[config.mk]
export PLATFORM = ihp-sg13g2
export DESIGN_NAME = fetch_stage
export DESIGN_NICKNAME = d
export VERILOG_FILES = /design/src/rtl/fetch_stage.sv
export SDC_FILE = /design/constraint.sdc
export NUM_CORES = 1
export LEC_CHECK = 0
export BUFFER_PORTS_ARGS = -buffer_cell sg13g2_buf_2
export CAP_MARGIN = 10
export CORE_MARGIN = 20
export CORE_UTILIZATION = 35
export CTS_CLUSTER_DIAMETER = 60
export CTS_CLUSTER_SIZE = 4
export DETAILED_ROUTE_END_ITERATION = 8
export SLEW_MARGIN = 20
export SYNTH_ARGS = -nofsm -noshare
export SYNTH_HDL_FRONTEND = slang
export SYNTH_SLANG_ARGS = --single-unit
[constraint.sdc]
create_clock -name i_clk -period 1.5 [get_ports i_clk]
set_input_delay 0 -clock i_clk [delete_from_list [all_inputs] [get_ports i_clk]]
set_output_delay 0 -clock i_clk [all_outputs]
set_load 0.01 [all_outputs]
[src/rtl/fetch_stage.sv]
// RV32I instruction-fetch stage: PC register, single-outstanding imem handshake and IF/ID register.
// Responses to a request that was overtaken by a redirect are drained in DROP and never reach IF/ID.
module fetch_stage #(
  parameter logic [31:0] RESET_PC = 32'h0000_0000,
  parameter logic [31:0] NOP_INST = 32'h0000_0013
) (
  input  logic        i_clk,
  input  logic        i_rst_n,
  input  logic        i_stall,
  input  logic        i_flush,
  input  logic [31:0] i_next_pc,
  output logic [31:0] o_IF_pc,
  output logic [31:0] o_IF_inst,
  output logic        o_imem_req,
  output logic [31:0] o_imem_addr,
  input  logic [31:0] i_imem_rdata,
  input  logic        i_imem_valid,
  output logic [31:0] o_ID_pc,
  output logic [31:0] o_ID_pc_four,
  output logic [31:0] o_ID_inst,
  output logic        o_ID_valid
);

  typedef enum logic [1:0] {BOOT, REQ, HOLD, DROP} state_t;

  state_t      state;
  logic [31:0] pc_q;
  logic [31:0] addr_q;
  logic [31:0] inst_buf;
  logic [31:0] id_pc_q;
  logic [31:0] id_pc_four_q;
  logic [31:0] id_inst_q;
  logic        id_valid_q;
  logic        if_valid;
  logic [31:0] pc_load;

  assign pc_load  = {i_next_pc[31:2], 2'b00};
  assign if_valid = ((state == REQ) && i_imem_valid) || (state == HOLD);

  assign o_IF_pc = pc_q;

  always_comb begin
    o_IF_inst = NOP_INST;
    if (state == HOLD)
      o_IF_inst = inst_buf;
    else if ((state == REQ) && i_imem_valid)
      o_IF_inst = i_imem_rdata;
  end

  // The address of an outstanding request must not move, so DROP replays the latched one.
  assign o_imem_req  = (state == REQ) || (state == DROP);
  assign o_imem_addr = (state == REQ) ? pc_q : addr_q;

  assign o_ID_pc      = id_pc_q;
  assign o_ID_pc_four = id_pc_four_q;
  assign o_ID_inst    = id_inst_q;
  assign o_ID_valid   = id_valid_q;

  always_ff @(posedge i_clk or negedge i_rst_n) begin
    if (!i_rst_n) begin
      state        <= BOOT;
      pc_q         <= RESET_PC;
      addr_q       <= RESET_PC;
      inst_buf     <= '0;
      id_pc_q      <= '0;
      id_pc_four_q <= 32'd4;
      id_inst_q    <= NOP_INST;
      id_valid_q   <= 1'b0;
    end else begin
      if (state == REQ)
        addr_q <= pc_q;

      if (i_flush) begin
        pc_q         <= pc_load;
        inst_buf     <= '0;
        id_pc_q      <= '0;
        id_pc_four_q <= 32'd4;
        id_inst_q    <= NOP_INST;
        id_valid_q   <= 1'b0;
        state <= (((state == REQ) || (state == DROP)) && !i_imem_valid) ? DROP : REQ;
      end else if (i_stall) begin
        // A response arriving under stall is parked so the request slot can close.
        case (state)
          BOOT: state <= REQ;
          REQ: begin
            if (i_imem_valid) begin
              inst_buf <= i_imem_rdata;
              state    <= HOLD;
            end
          end
          HOLD: state <= HOLD;
          DROP: begin
            if (i_imem_valid)
              state <= REQ;
          end
          default: state <= BOOT;
        endcase
      end else if (if_valid) begin
        pc_q         <= pc_load;
        id_pc_q      <= pc_q;
        id_pc_four_q <= pc_q + 32'd4;
        id_inst_q    <= o_IF_inst;
        id_valid_q   <= 1'b1;
        state        <= REQ;
      end else begin
        id_pc_q      <= '0;
        id_pc_four_q <= 32'd4;
        id_inst_q    <= NOP_INST;
        id_valid_q   <= 1'b0;
        if ((state != DROP) || i_imem_valid)
          state <= REQ;
      end
    end
  end

endmodule

==> results of run 1 <==
-- power breakdown --
part	internal [uW]	switching [uW]
Combinational	689	750
Sequential	7300	146
Clock	3170	1610
Total	11200	2500
-- Yosys cell counts (all sizes together) --
cell type    n
and4         4
xnor2       24
and3         3
nand4        9
nor4         5
inv        121
nand2b       2
and2        36
nor2         4
xor2         4
mux2        54
nor3         8
tielo        1
nand3        9
buf         81
nor2b        4
dfrbpq     189
a21o         2
nand2       65
a22oi      106
o21ai       57
nand3b       1
a21oi        2
-- final cells by class --
class                   count  area [sq um]  share of cell area
clock buffers              49          1504             0.07388
clock inverters             3         16.33           0.0008021
inverters                 121         658.6             0.03235
multi-input cells         399          4422              0.2172
flip-flops and latches    189          9263              0.4550
tie cells                   6         43.55            0.002139
repair buffers            452          4453              0.2187
-- stage by stage --
step	instances	setup WS [ps]
floorplan	796	208.1
global placement	1097	9.588
detailed placement	1098	2.027
CTS	1216	-7.737
global route	1219	1.737
finish	1219	120.5
-- cell families after synthesis --
logic type	count (synthesis)	share of synthesized area
mux	54	0.06491
buf+inv	202	0.09400
compound gates	167	0.1133
flops	189	0.6134
xor+xnor	28	0.02693
other cells	1	0.0004808
simple gates	150	0.08691
-- layer usage --
layer   track usage  part of all wire  up-vias
Metal5            0           0.00029        -
Metal4     0.002704             0.030        4
Metal3       0.1244              0.44      143
Metal2       0.2022              0.53     3322
Metal1            -                 -     3622
-- state kept, by name, indices dropped and copies added, names as in the netlist --
signal        cells
inst_buf         32
o_IF_pc          30
o_ID_valid        1
o_ID_pc          30
state             2
o_ID_inst        32
addr_q           32
o_ID_pc_four     30
-- what timing repair did --
item | 4_1_cts | 5_1_grt
endpoints found under the hold margin | 94 | 0
setup buffers | 0 | 3
hold buffers | 66 | 0
pin swaps | 1 | 3
gates resized for setup | 12 | 12
endpoints found under the setup margin | 51 | 48
-- worst max-delay path: stages (launching register included) --
cell	delay, ps
dfrbpq_2	220
and4_2	240
nand4_1	220
buf_4	160
nor4_2	210
a21o_1	160
nand3_1	60
-- worst paths after layout --
check	end	slack, ps
setup / recovery	o_ID_pc_four[31]$_DFFE_PN0P_	120
hold / removal	o_IF_pc[3]$_DFFE_PN0P_	70
setup reg to reg	o_ID_pc_four[31]$_DFFE_PN0P_	120
hold reg to reg	addr_q[0]$_DFF_PN0_	270
max in group asynchronous	o_IF_pc[29]$_DFFE_PN0P_	950
min in group i_clk	o_IF_pc[10]$_DFFE_PN0P_	190
==> results summary, run 1 <==
The total number of vias came out at 7091. The number of well taps came out at 0. The maximum buffer depth of the clock tree came out at 3. Synthesis produced a netlist whose cell count is 791.

Dividing the detail-routed wire length by the instance count gives 31.25 um. The count of boundary I/O pins is 263. The share of the yosys chip area belonging to registers is 0.6134. The aggregate negative setup slack is 0 ps.

The proportion of netlist area held by the largest area contributor is 0.6134. The count of synthesis-stage warnings from yosys is 1. The kind of critical path is flip-flop to flip-flop. In this run the worst setup path begins at o_IF_pc[5]$_DFFE_PN0P_.

The TritonCTS clock tree is built. In this run the clock root is driven by a buf_8. Counting cells, the worst reg-to-reg path comes to 6.

Leaving out fill and tap cells, the most frequent cell in the layout is buf_2. The overall die width is 247.7 um. By area the synthesized netlist is led by dfrbpq_1, a22oi_1, mux2_1.

The final instance area came out at 20360 sq um. The number of violations of the max-capacitance limit is 0. 0 antenna diodes ended up in the layout. The worst slew slack as a fraction of its limit is 0.8447.

The global-route wire length before repair came out at 56110 um. Static timing analysis puts the maximum clock frequency at 724.9 MHz. The number of inserted filler cells in the final layout came out at 2426. The static power due to leakage is 1.523 uW.

The mean number of vias per cell is 5.817. For this configuration, the core starts out at a cell density of 0.3567. After layout, the design draws a total of 13660 uW. The maximum number of pins on one net before global-route repair is 17. The final hold violation count is 0. The via count of the first global-routing pass came out at 7445.

The run finished, with violations left. The max-slew violation count is 0. At the end of the flow the core is filled with cells to 0.4810.

The overflow left after global routing came out at 0. The die area came out at 61350 sq um. At the worst endpoint, the arrival time is 1630 ps. The overall track demand over capacity in global routing is 0.08014. The clock slew seen by the registers of the worst setup and hold paths came out at 30 ps.

The checks that failed: max-fanout violations. Setup repair after global routing left no endpoint under its margin. The clock latency on the worst-skew pair is 370 ps. The number of flip-flops and latches in the synthesized netlist is 189.

The core area is 42330 sq um. The synthesized cell area came out at 15100 sq um. The path class of the tightest hold or removal check is input pin to asynchronous set/reset pin. The post-layout net count is 1287. The vertical die dimension came out at 247.7 um. The average instance in the mapped netlist occupies 19.09 sq um. The worst setup path is captured at a flip-flop. The number of buffers added by the clock tree synthesis step came out at 49. The instance area after placement is 17660 sq um. The remaining antenna violation count came out at 0. The total power divided by cell area came out at 671.0 nW/um^2. In this run the critical register-to-register path is launched from o_IF_pc[5]$_DFFE_PN0P_.

The weighted congestion reported at the end of routability-driven placement came out at 0.5471. After detailed routing, the number of remaining DRC violations is 0. Dividing the final minimum period by the clock period gives 0.9196. In this run the core area contains 54 standard-cell rows. The layout overhead on the synthesized area came out at 34.85%.

The max-fanout violation count is 1. The number of failing setup endpoints in the final timing report came out at 0. The clock arrives with 6.920 ps of skew.

The biggest area consumer among synthesized cells is dfrbpq_1. The quantity of I/O buffers inserted on ports came out at 254. The kind of start point of the critical path is a flip-flop.

For this block, the routed nets add up to 38090 um of wire. The number of antenna violations at the first check in global routing was 0. The Metal4 wire length is 1142 um.

For the pin with the worst max-slew slack, the measured transition is 389.4 ps. The required time of the critical path is 1750 ps. The smallest hold slack came out at 66.26 ps.

The worst vdd rail ir drop came out at 0.01176 V. The largest fanout of any net on the critical path came out at 7. The amount of wire on Metal3 after detailed routing came out at 16580 um. CTS built an H-tree with a depth of 5. The number of sinks handled by clock tree synthesis came out at 189. The number of library cell types mapped by synthesis came out at 29. Of the cells placed in the final design, the portion with a size suffix greater than 1 is 0.2724. For this run, the detailed router's first-pass iteration total came to 5. The time the worst path needs with I/O delays and setup came out at 1379 ps. The Metal2 layer wirelength in the final routing came out at 20370 um.

The count of routing violations after the opening detailed-route iteration is 328. The library cells used most frequently in the layout, excluding fill and tap cells, are buf_2, dfrbpq_1, inv_1. The HPWL after detailed placement is 29210 um.
Power figures use the tool's default switching activity.
==> run 2, diff against run 1 <==
clock period = 1.35 ns   (was 1.5 ns; I/O delays follow)
==> results summary, run 2 (synthesis results as in run 1) <==
The number of antenna violations at the first check in global routing is 0 (unchanged). The kind of start point of the critical path is a flip-flop. The worst vdd rail ir drop came out at 0.009222 V (-22%). The remaining antenna violation count is 0 (unchanged).

The floorplan row count came out at 54 (unchanged). The HPWL after detailed placement came to 29720 um (+1.8%). In the finished design, the share of the clock period the worst path needs comes to 0.9404. The H-tree depth is 5 (unchanged).

The overflow left after global routing was 0 (unchanged). The smallest setup slack after layout is 80.52 ps (-40.01 ps). The weighted congestion reported at the end of routability-driven placement is 0.5493 (+0.40%). Setup repair after global routing could not meet its margin everywhere.

The static power due to leakage is 1.506 uW (-1.1%). The flow ran to the end, but the final reports show violations. The library cells used most frequently in the layout, excluding fill and tap cells, are buf_2, dfrbpq_1, inv_1.

The number of buffers added by the clock tree synthesis step is 49 (unchanged). The total number of vias came out at 7281 (+2.7%). The pin slew with the least headroom to its limit is 301.1 ps (-88.30 ps). The required time of the critical path came out at 1350 ps (-400 ps). The core area came out at 42330 sq um (unchanged). The number of inserted filler cells in the final layout was 2400 (-1.1%). The worst slew slack as a fraction of its limit is 0.8799 (+0.03522). TritonCTS built the clock tree. The first-pass iteration count of the detailed router came to 4 (-1).

The via count of the first global-routing pass came out at 7587 (+1.9%). The die area came out at 61350 sq um (unchanged). The total power after layout is 15270 uW (+12%).

The arrival time of the worst setup path came out at 1270 ps (-360 ps). The global-route wire length before repair came out at 57040 um (+1.7%). The final instance area came to 20800 sq um (+2.2%). CTS placed an instance of buf_8 at the clock tree root.

The cell count after placement came out at 1102 (+0.36%). The total inserted antenna cells is 0 (unchanged). The number of well taps is 0 (unchanged). The maximum buffer depth of the clock tree is 3 (unchanged). The vertical die dimension came out at 247.7 um (unchanged). STA classifies the critical path endpoint as an output pin.

The total power divided by cell area was 734.3 nW/um^2 (+9.4%). The number of sinks handled by clock tree synthesis came out at 189 (unchanged). The final wirelength is 38670 um (+1.5%). The clock latency on the worst-skew pair came to 370 ps (about the same).

The mean number of vias per cell came out at 5.858 (+0.70%). The maximum clock skew at final layout is 4.612 ps (-2.308 ps). The initial standard-cell utilization of the core came out at 0.3567 (unchanged). The overall die width was 247.7 um (unchanged). The count of boundary I/O pins is 263 (unchanged). The setup slack at placement came to 6.414 ps (+4.387 ps). The layout overhead on the synthesized area is 37.77%. The instance area after placement is 17820 sq um (+0.88%). The time the worst path needs with I/O delays and setup came out at 1269 ps. The largest fanout of any net on the critical path came out at 8 (+1).

The max-slew violation count came out at 0 (unchanged). The kind of critical path is flip-flop to output pin. The number of violations of the max-capacitance limit came out at 0 (unchanged). The maximum number of pins on one net before global-route repair came to 17 (unchanged).

The final hold violation count is 0 (unchanged). The final reports fail on max-fanout violations. The smallest hold slack came out at 51.49 ps (-14.77 ps). The quantity of I/O buffers inserted on ports came out at 254 (unchanged). Leaving out fill and tap cells, the most frequent cell in the layout is buf_2. The clock slew seen by the registers of the worst setup and hold paths is 30 ps (about the same). The path type of the worst min-delay path is input pin to asynchronous set/reset pin. The number of failing setup endpoints in the final timing report came to 0 (unchanged). The average wire per cell in the routed design came out at 31.11 um (-0.44%). The max-fanout violation count is 1 (unchanged).

The overall track demand over capacity in global routing was 0.08138 (+0.001236). The share of post-route cells with drive strength above 1 came out at 0.2824 (+0.01003). The count of unresolved DRC violations after routing came out at 0 (unchanged).

The final cell count without fillers is 1243 (+2.0%). The post-layout net count came to 1311 (+1.9%). The count of routing violations after the opening detailed-route iteration came out at 462 (+41%).

The maximum achievable frequency came out at 787.7 MHz.
run 2: final cells by class:
cell class,count,area (sq um),share of cell area
inverter,121,658.6,0.03166
clock inverter,3,16.33,0.0007851
timing repair buffer,476,4877,0.2345
clock buffer,49,1504,0.07231
sequential,189,9263,0.4453
multi-input combinational,399,4438,0.2134
tie,6,43.55,0.002094
run 2: stage by stage:
step             util  setup TNS, ps
3_3_place_gp   0.4209              0
3_5_place_dp   0.4209              0
5_1_grt        0.4914         -59.73
2_1_floorplan       -              0
4_1_cts        0.4854         -4.889
6_report       0.4914              0
run 2: layer usage:
metal | vias up | GRT usage | wire, um
Metal1 | 3674 | - | -
Metal2 | 3434 | 0.2072 | 20940
Metal3 | 171 | 0.1258 | 16510
Metal4 | 2 | 0.001494 | 1218
Metal5 | - | 0 | 7
run 2: repair_timing:
| action | in CTS | in global routing |
|---|---|---|
| hold buffers | 66 | 0 |
| endpoints found under the setup margin | 41 | 47 |
| pin swaps | 4 | 11 |
| setup buffers | 6 | 17 |
| hold endpoints to repair | 92 | 0 |
| gates resized for setup | 21 | 18 |
run 2: worst max-delay path, cell delays in order (launching register included):
cell and delay [ps]:
dfrbpq_2 200, nand2b_2 130, nor2_2 80, buf_8 90, buf_16 80, buf_8 70, a22oi_1 90, inv_1 60
buf_2 100
run 2: final timing paths:
check / startpoint / endpoint / slack, ps / cells after the start
max: state[1]$_DFFE_PN0P_ / o_IF_inst[11] / 80 / 8
min in group i_clk: i_next_pc[11] / o_IF_pc[11]$_DFFE_PN0P_ / 190 / 3
min reg2reg: addr_q[0]$_DFF_PN0_ / addr_q[0]$_DFF_PN0_ / 270 / 1
max in group asynchronous: i_rst_n / inst_buf[1]$_DFFE_PN0P_ / 940 / 3
max reg2reg: o_IF_pc[11]$_DFFE_PN0P_ / o_ID_pc_four[31]$_DFFE_PN0P_ / 80 / 6
min: i_rst_n / addr_q[22]$_DFF_PN0_ / 50 / 2
run 2: report_power, final:
group | switching (uW) | total [uW] | internal (uW)
Combinational | 879 | 1730 | 848
Sequential | 147 | 8250 | 8110
Clock | 1770 | 5290 | 3520
==> run 3, diff against run 2 <==
CORE_UTILIZATION = 45   (was 35)
PLACE_DENSITY = 0.72   (was not set)
==> results summary, run 3 (synthesis results as in run 1) <==
The run finished, with violations left. The final reports fail on max-fanout violations. The register area is 9263 sq um (unchanged). The end of the critical path is o_IF_inst[6]. The area growth from synthesis to layout is 37.12%. Setup repair after global routing could not meet its margin everywhere. The max-fanout violation count came out at 1 (unchanged). The number of antenna violations at the first check in global routing is 0 (unchanged). The buffer and inverter count on the worst path is 4 (-1). The max-slew violation count came out at 0 (unchanged). The largest individual stage delay along the critical path comes from the cell dfrbpq_2. The share of post-route cells with drive strength above 1 came to 0.2827 (+0.0003327). The core area came out at 32490 sq um (-23%). The path type of the worst min-delay path is input pin to flip-flop.

The overall track demand over capacity in global routing is 0.09784 (+0.01646). The maximum clock skew at final layout is 6.362 ps (+1.750 ps). The remaining antenna violation count is 0 (unchanged). The maximum achievable frequency was 791.7 MHz (+0.51%).

The pin slew with the least headroom to its limit came out at 358.2 ps (+57.12 ps). The largest fanout of any net on the critical path is 8 (unchanged). The arrival time of the worst setup path was 1260 ps (about the same). The total inserted antenna cells came to 0 (unchanged).

The number of buffers added by the clock tree synthesis step came to 49 (unchanged). The instance area after placement was 17800 sq um (about the same). The HPWL after detailed placement is 28280 um (-4.8%). STA classifies the critical path startpoint as a flip-flop. The final wirelength came out at 37670 um (-2.6%). The library cell used most frequently in the layout, excluding fill and tap cells, is buf_2. The quantity of I/O buffers inserted on ports came out at 254 (unchanged). The number of sinks handled by clock tree synthesis came out at 189 (unchanged). The mean number of vias per cell came out at 5.808 (-0.85%). The worst slew slack as a fraction of its limit is 0.8571 (-0.02278). The total power divided by cell area came to 733.8 nW/um^2 (about the same). The clock latency on the worst-skew pair is 370 ps (about the same). The initial standard-cell utilization of the core is 0.4647 (+0.1080). The first-pass iteration count of the detailed router came to 5 (+1).

The required time of the critical path came to 1350 ps (about the same). The setup slack at placement came out at 58.73 ps (+52.31 ps). The clock slew seen by the registers of the worst setup and hold paths came out at 30 ps (about the same).

The amount of wire on Metal3 after detailed routing is 15550 um (-5.8%). The weighted congestion reported at the end of routability-driven placement is 0.5459 (-0.62%). The worst vdd rail ir drop came out at 0.02526 V (+170%). In this run the critical register-to-register path is captured at o_ID_pc_four[31]$_DFFE_PN0P_.

Walking the worst path, the cells encountered are nand2b_2 -> nor2_2 -> buf_8 -> buf_4 -> a22oi_1 -> inv_1 -> buf_2. The number of well taps is 0 (unchanged). The overall die width came out at 223.2 um (-9.9%).

The area of the multi-input gates came out at 4433 sq um (-0.12%). The maximum number of pins on one net before global-route repair is 17 (unchanged). The register-to-register path setup slack came out at 100 ps (+20 ps). The post-layout net count is 1306 (-0.38%). The maximum buffer depth of the clock tree came out at 3 (unchanged). The static power due to leakage came out at 0.9083 uW (-40%). The highest metal layer with signal wires is Metal5. The die area is 49800 sq um (-19%). The via count of the first global-routing pass came out at 7381 (-2.7%). The count of unresolved DRC violations after routing is 0 (unchanged). The fraction of the cycle the final worst path needs came out at 0.9356 (-0.004757). The path length in cells of the critical path is 7 (-1). The global-route wire length before repair is 55300 um (-3.1%).

The beginning of the worst register-to-register path is o_IF_pc[2]$_DFFE_PN0P_. The start point of the critical path is state[1]$_DFFE_PN0P_. The final hold violation count came out at 0 (unchanged). CTS placed an instance of buf_8 at the clock tree root. The total power after layout came out at 15190 uW (-0.54%). The top cell types in the final layout, fill and taps aside, are buf_2, dfrbpq_1, inv_1. The overflow left after global routing came out at 0 (unchanged). The time the worst path needs with I/O delays and setup came to 1263 ps (-6.421 ps). The count of routing violations after the opening detailed-route iteration came out at 339 (-27%).

The count of cells along the worst register-to-register path came out at 6 (unchanged). The number of failing setup endpoints in the final timing report is 0 (unchanged). The H-tree depth came to 5 (unchanged). The vertical die dimension came out at 223.2 um (-9.9%). The number of inserted filler cells in the final layout came out at 1565 (-35%). The floorplan row count was 47 (-13%). The final instance area came out at 20700 sq um (-0.47%).

The Metal2 layer wirelength in the final routing came out at 20790 um (-0.69%). The worst setup path is of the flip-flop to output pin kind. The total number of vias is 7190 (-1.2%). The smallest setup slack after layout came out at 86.94 ps (+6.421 ps).

The average wire per cell in the routed design came out at 30.43 um (-2.2%). STA classifies the critical path endpoint as an output pin. The maximum single-stage delay on the critical path came out at 190 ps (about the same).

The Metal4 wire length was 1313 um (+7.8%). The cell family contributing the most delay on the critical path is buffers and inverters. The count of boundary I/O pins came out at 263 (unchanged).

The TritonCTS clock tree is built. The number of violations of the max-capacitance limit came to 0 (unchanged).
-- run 3: changes by cell type in the layout (fill, tap and decap cells not counted), sizes merged --
cell,previous run,this run
buf,459,454
-- run 3: worst min-delay path by stage --
stage                                start                   endpoint  slack (ps)  cells past startpoint
after global routing               i_stall    inst_buf[4]$_DFFE_PN0P_          40                      5
after global placement    i_imem_rdata[26]   inst_buf[26]$_DFFE_PN0P_         180                      3
after CTS                          i_stall   o_ID_inst[0]$_DFFE_PN1P_           3                      4
after floorplan                    i_rst_n        addr_q[0]$_DFF_PN0_         100                      0
after detailed placement   i_imem_rdata[2]    inst_buf[2]$_DFFE_PN0P_         190                      3
final                              i_stall  o_ID_inst[16]$_DFFE_PN0P_          40                      5
-- run 3: worst min-delay path: stages --
cell and delay (ps):
buf_2 90, buf_1 110, nand2_1 50, o21ai_1 50, and2_1 70
-- run 3: power by group --
group,internal [uW],switching (uW)
Combinational,818,880
Clock,3520,1730
Sequential,8110,134
Total,12400,2740
-- run 3: layer usage --
layer,track usage,vias to the layer above
Metal1,-,3660
Metal2,0.2568,3355
Metal3,0.1445,172
Metal4,0.002403,3
Metal5,0,-
-- run 3: stage by stage --
stage	utilization	hold WS, ps	instances	TNS (ps)
final	0.6372	37.22	1238	0
after global routing	0.6372	38.93	1238	-17.37
after CTS	0.6302	2.970	1224	-15.44
after detailed placement	0.5480	187.7	1104	0
after global placement	0.5480	180.8	1104	0
after floorplan	-	97.01	796	0
-- run 3: what timing repair did --
| action | CTS | global route |
|---|---|---|
| cloned | 0 | 0 |
| endpoints found under the setup margin | 55 | 55 |
| resized for setup | 17 | 22 |
| hold endpoints to repair | 96 | 0 |
| hold buffers | 66 | 0 |
| setup buffers | 2 | 14 |
| pin swaps | 0 | 18 |
-- run 3: area by class of cell --
type                       instances  share of cell area
clock buffer                      49             0.07266
clock inverter                     3           0.0007888
sequential                       189              0.4474
multi-input combinational        399              0.2141
tie                                6            0.002103
inverter                         121             0.03181
timing repair buffer             471              0.2311
